==> config.mk <==
export PLATFORM = asap7
export DESIGN_NAME = program_loader_flat
export DESIGN_NICKNAME = d
export VERILOG_FILES = /design/src/rtl/program_loader_if.sv /design/src/rtl/program_loader.sv /design/src/flat_wrapper.sv
export SDC_FILE = /design/constraint.sdc
export NUM_CORES = 1
export LEC_CHECK = 0
export BUFFER_PORTS_ARGS = -buffer_cell BUFx2_ASAP7_75t_R
export CORE_ASPECT_RATIO = 0.7
export CORE_MARGIN = 2
export CORE_UTILIZATION = 35
export CORNER = TC
export CTS_CLUSTER_DIAMETER = 10
export DETAILED_ROUTE_END_ITERATION = 10
export HOLD_SLACK_MARGIN = 8.0
export SLEW_MARGIN = 20
export SYNTH_ARGS = -nofsm -noshare
export SYNTH_HDL_FRONTEND = slang
export SYNTH_SLANG_ARGS = --single-unit
export TNS_END_PERCENT = 50
==> constraint.sdc <==
# times in ps, capacitances in fF
create_clock -name clk -period 380 [get_ports clk]
set_input_delay 38 -clock clk [delete_from_list [all_inputs] [get_ports clk]]
set_output_delay 38 -clock clk [all_outputs]
set_load 2 [all_outputs]
==> src/rtl/program_loader_if.sv <==
// program_loader_if: byte-stream handshake and program-memory write port of the loader.
interface program_loader_if #(
    parameter int ADDR_W = 6
);
    logic              byte_valid;
    logic [7:0]        byte_data;
    logic              byte_ready;
    logic              mem_we;
    logic [ADDR_W-1:0] mem_waddr;
    logic [31:0]       mem_wdata;
    modport master (
        output byte_valid, byte_data,
        input  byte_ready, mem_we, mem_waddr, mem_wdata
    );
    modport slave (
        input  byte_valid, byte_data,
        output byte_ready, mem_we, mem_waddr, mem_wdata
    );
endinterface

==> src/rtl/program_loader.sv <==
// program_loader: packs a byte stream into 32-bit words written to program memory from address 0.
// Defining LOADER_CHECKSUM_EN adds a trailing checksum word compared against the sum of written words.
module program_loader #(
    parameter int DEPTH  = 64,
    parameter int ADDR_W = 6
) (
    input  logic            clk,
    input  logic            rst_n,
    input  logic            start,
    input  logic [ADDR_W:0] word_count,
    program_loader_if.slave bus,
    output logic            cpu_hold,
    output logic            busy,
    output logic            done,
    output logic            err
);
    localparam logic [ADDR_W:0] MAX_WORDS = (ADDR_W+1)'(DEPTH);
    typedef enum logic [2:0] {
        IDLE,
        LOAD,
        WRITE,
`ifdef LOADER_CHECKSUM_EN
        CHECK,
`endif
        FIN
    } state_t;
    state_t            state, state_nx;
    logic [ADDR_W-1:0] idx, last;
    logic [1:0]        bcnt;
    logic [23:0]       shreg;
    logic              rej;
    logic              count_ok, take, accept, last_byte;
    logic [31:0]       word;
`ifdef LOADER_CHECKSUM_EN
    logic [31:0]       sum;
    logic              sum_ok;
`endif
    assign count_ok  = word_count != '0 && word_count <= MAX_WORDS;
    assign take      = state == IDLE && start && count_ok;
    assign accept    = bus.byte_valid && bus.byte_ready;
    assign last_byte = accept && bcnt == 2'd3;
    assign word      = {shreg, bus.byte_data};
    always_ff @(posedge clk or negedge rst_n) begin
        if (!rst_n)
            state <= IDLE;
        else
            state <= state_nx;
    end
    always_comb begin
        state_nx = state;
        case (state)
            IDLE:    state_nx = take ? LOAD : IDLE;
            LOAD:    state_nx = last_byte ? WRITE : LOAD;
`ifdef LOADER_CHECKSUM_EN
            WRITE:   state_nx = idx == last ? CHECK : LOAD;
            CHECK:   state_nx = last_byte ? FIN : CHECK;
`else
            WRITE:   state_nx = idx == last ? FIN : LOAD;
`endif
            FIN:     state_nx = IDLE;
            default: state_nx = IDLE;
        endcase
    end
    // Handshake and status are decoded from state only, so byte_valid never reaches byte_ready.
    always_comb begin
        bus.mem_we = state == WRITE;
        busy       = state != IDLE && state != FIN;
        cpu_hold   = busy;
`ifdef LOADER_CHECKSUM_EN
        bus.byte_ready = state == LOAD || state == CHECK;
        done           = state == FIN && sum_ok;
        err            = rej || (state == FIN && !sum_ok);
`else
        bus.byte_ready = state == LOAD;
        done           = state == FIN;
        err            = rej;
`endif
    end
    always_ff @(posedge clk or negedge rst_n) begin
        if (!rst_n) begin
            idx           <= '0;
            last          <= '0;
            bcnt          <= '0;
            shreg         <= '0;
            rej           <= 1'b0;
            bus.mem_waddr <= '0;
            bus.mem_wdata <= '0;
`ifdef LOADER_CHECKSUM_EN
            sum           <= '0;
            sum_ok        <= 1'b0;
`endif
        end else begin
            rej <= state == IDLE && start && !count_ok;
            if (take) begin
                last <= ADDR_W'(word_count - 1'b1);
                idx  <= '0;
                bcnt <= '0;
`ifdef LOADER_CHECKSUM_EN
                sum  <= '0;
`endif
            end
            if (accept) begin
                shreg <= {shreg[15:0], bus.byte_data};
                bcnt  <= bcnt + 1'b1;
            end
            // Address and data are captured once per word so they hold between writes.
            if (state == LOAD && last_byte) begin
                bus.mem_waddr <= idx;
                bus.mem_wdata <= word;
            end
            if (state == WRITE && idx != last)
                idx <= idx + 1'b1;
`ifdef LOADER_CHECKSUM_EN
            if (state == WRITE)
                sum <= sum + bus.mem_wdata;
            if (state == CHECK && last_byte)
                sum_ok <= word == sum;
`endif
        end
    end
endmodule

==> src/flat_wrapper.sv <==
// flat-port wrapper written by rule: the top's interface ports become plain ports
module program_loader_flat 
#(
    parameter int DEPTH  = 64,
    parameter int ADDR_W = 6
)
  (clk, rst_n, start, word_count, cpu_hold, busy, done, err, bus_byte_valid, bus_byte_data, bus_byte_ready, bus_mem_we, bus_mem_waddr, bus_mem_wdata);
  program_loader_if #(.ADDR_W(ADDR_W)) bus_i ();
  input  logic clk;
  input  logic rst_n;
  input  logic start;
  input  logic [ADDR_W:0] word_count;
  output logic cpu_hold;
  output logic busy;
  output logic done;
  output logic err;
  input wire logic [$bits(bus_i.byte_valid)-1:0] bus_byte_valid;
  input wire logic [$bits(bus_i.byte_data)-1:0] bus_byte_data;
  output wire logic [$bits(bus_i.byte_ready)-1:0] bus_byte_ready;
  output wire logic [$bits(bus_i.mem_we)-1:0] bus_mem_we;
  output wire logic [$bits(bus_i.mem_waddr)-1:0] bus_mem_waddr;
  output wire logic [$bits(bus_i.mem_wdata)-1:0] bus_mem_wdata;
  assign bus_i.byte_valid = bus_byte_valid;
  assign bus_i.byte_data = bus_byte_data;
  assign bus_byte_ready = bus_i.byte_ready;
  assign bus_mem_we = bus_i.mem_we;
  assign bus_mem_waddr = bus_i.mem_waddr;
  assign bus_mem_wdata = bus_i.mem_wdata;
  program_loader #(.DEPTH(DEPTH), .ADDR_W(ADDR_W)) u_core (.clk(clk), .rst_n(rst_n), .start(start), .word_count(word_count), .bus(bus_i), .cpu_hold(cpu_hold), .busy(busy), .done(done), .err(err));
endmodule
==> out/results.ini <==
[floorplan]
die_area_um2=275
num_rows=38
die_y_um=14.5
die_w_um=19.0
coreArea_um2=153
initial_core_util_pct=35.9
ioPinCount=63

[grt]
grt_pass1_vias=3085
track_usage_pct=4.58
grt.overflow.total=0
grt_max_degree=80
grt_pass1_wl_um=1620

[power]
p_sw_w=0.000371
p_int_w=0.000721
p_per_area_nw_per_um2=16400
finalPower_w=0.00109
p_clk_share_pct=16.1
p_sw_share_pct=33.9
p_seq_share_pct=44.2
irDropWorstVdd_v=0.00367
power_leakage_nw=44.5
p_comb_share_pct=39.7

[worst_setup_path]
path_class=reg -> reg
cpPeakStageDelay_ps=86
crit_arrival_ps=366
setup.worst_path.end=u_core.idx[1]
required_ps=427
rrSetupSlack_ps=60
reg2regPathDepth=5
rr_endpoint=u_core.idx[1]
r2r_start=u_core.idx[2]
endpoint_kind=register
crit_start=u_core.idx[2]
cpMaxStageDelayCell=DFFASRHQNx1
path_buf_inv=0
cp_top_family=compound AO/OA/AOI/OAI gates
cp_num_cells=5
startpoint_type=register
worstPathMaxFanout=11
cp_cell_sequence=XNOR2x1 -> AND4x1 -> AOI211x1 -> NOR2x1 -> AO221x2

[finish]
drive_above_1_share_pct=37.2
final_nets=527
n_antenna_cell=0
area_growth_pct=21.4
fill_cells=814

[placed_design]
port_buffers=62
gp_congestion=0.550
dp_hpwl_um=760

[route]
drc=0
ant_nets=0
dr.pass1.iters=2
totalWireLength_um=1030
wl_per_cell_um=1.75
vias_per_cell=5.78
vias=3407
drtIter0Drc=89

[logic_synthesis]
ys_seq_elements=79
synth_area_leaders=DFFASRHQNx1 (55%), OA21x2 (6.5%), NAND2x1 (5.9%)
synth_common_cells=DFFASRHQNx1 (79), INVx1 (50), NAND2x1 (37)
syn_inst=358
ys_types=28
async_flop_share_pct=100
syn_area_um2=54.9
ys_warn_count=1
synth_top_area_share_pct=54.6
avgSynthCellArea_um2=0.153
synth-main-ff-cell=DFFASRHQNx1
yosys.area.top_type=DFFASRHQNx1
synth.most_common_cell=DFFASRHQNx1
seq_area_frac_synth_pct=54.6

[worst_hold_path]
hold_class=in -> reg

[timing]
tightest_slew_ps=206
max_freq_mhz=3130
fin_worst_skew_ps=3.61
drv_slew=0
rsz0062_at_grt=no
fin_crit_sh_pct=84.1
setup_violations=0
slew_headroom_pct=35.8
period_needed_ps=320
fin_hold_ws_ps=11.5
hold_viol_final=0
final.setup.tns_ps=0

[clock_network]
h-tree-depth=3
insertion_delay_ps=64
cts.path.max_buffers=2
clk_pin_slew_ps=24
cts_buffers=9
postCtsSetupRepairBufs=0
cts_tree=built
cts_root_buf=BUFx4
cts.sink_count=79

[status]
outcome=complete, no violations

[run]
maxCapViolCount=0

how the worst min path moves through the flow:
stage | startpoint | to | slack, ps | depth (start not counted)
after floorplan | rst_n | u_core.bcnt[0] | 17 | 0
after global placement | u_core.shreg[16] | u_core.shreg[16] | 60 | 1
after CTS | bus_byte_data[0] | u_core.shreg[0] | 8 | 3
after global routing | bus_byte_data[4] | u_core.shreg[4] | 8 | 3
final | bus_byte_data[7] | u_core.shreg[7] | 11 | 3
after detailed placement | u_core.shreg[22] | u_core.shreg[22] | 61 | 1
cell type report:
type                       instances  area (um^2)  area share, %
sequential                        79         29.9           44.9
multi-input combinational        205         20.5           30.8
timing repair buffer              82         6.17           9.26
tie                               79         3.46           5.19
inverter                          52         2.30           3.46
tap                               76         2.22           3.33
clock buffer                      15         1.92           2.89
clock inverter                     1       0.0729          0.109
power by group through the flow:
| stage | Sequential [W] | Combinational, W | Clock (W) |
|---|---|---|---|
| after floorplan | 0.000476 | 0.000342 | 0 |
| after global placement | 0.000491 | 0.000434 | 0 |
| after detailed placement | 0.000492 | 0.000438 | 0 |
| after CTS | 0.000484 | 0.000441 | 0.000179 |
| after global routing | 0.000491 | 0.000462 | 0.000187 |
| final | 0.000483 | 0.000433 | 0.000176 |
logic make-up (layout without fill, tap and decap cells):
logic type                count (synthesis)  in the layout  share of synthesized area (%)
other                                     1             79                         0.0797
xor gates and xnor gates                 10             10                           2.95
AOI/OAI and AO/OA                        81             81                           15.8
and+or+nand+nor                         114            114                           18.7
buffers and inverters                    73            150                           7.89
DFF                                      79             79                           54.6
worst min-delay path: stages:
cell,delay [ps]
BUFx2,15
BUFx2,18
AO21x1,20
flip-flops by register name, summed over array words and instances (netlist names):
signal,count
u_core.state,2
u_core.shreg,24
u_core.bus.mem_wdata,32
u_core.bus.mem_waddr,6
u_core.last,6
u_core.err,1
u_core.bcnt,2
u_core.idx,6
placed cells by master (no fill, tap or decap), drive strengths merged:
cell / netlist / routed
BUF: 21 / 97
DFFASRHQN: 79 / 79
TIEHI: 1 / 79
INV: 52 / 53
NAND2: 37 / 37
OA21: 35 / 35
AND2: 34 / 34
AO21: 20 / 20
AOI21: 18 / 18
NOR2: 15 / 15
AND3: 10 / 10
XNOR2: 10 / 10
OR2: 8 / 8
OR3: 4 / 4
AND4: 3 / 3
AO221: 3 / 3
NOR3: 2 / 2
OR5: 1 / 1
OA211: 1 / 1
OA31: 1 / 1
AOI211: 1 / 1
AO32: 1 / 1
OAI21: 1 / 1
through the flow:
stage,setup slack [ps],std cells,cell area [um^2],utilization (%)
floorplan,113,436,58.3,-
global placement,72.2,558,63.5,41.6
detailed placement,62.0,558,63.5,41.6
CTS,62.2,585,66.3,43.4
global route,49.9,589,66.6,43.6
finish,60.3,589,66.6,43.6
routing by layer:
layer | GRT usage [%] | vias to the layer above | wire length, um
M2 | 11.0 | 1905 | 472
M6 | 0 | 0 | 0
M1 | - | 1340 | -
M4 | 2.95 | 31 | 93
M3 | 7.80 | 131 | 438
M7 | 0 | - | 0
M5 | 0.836 | 0 | 23
timing repair:
item | 4_1_cts | 5_1_grt
gates resized for setup | 0 | 0
hold buffers | 11 | 4
hold endpoints to repair | 57 | 6
Power figures use the tool's default switching activity.
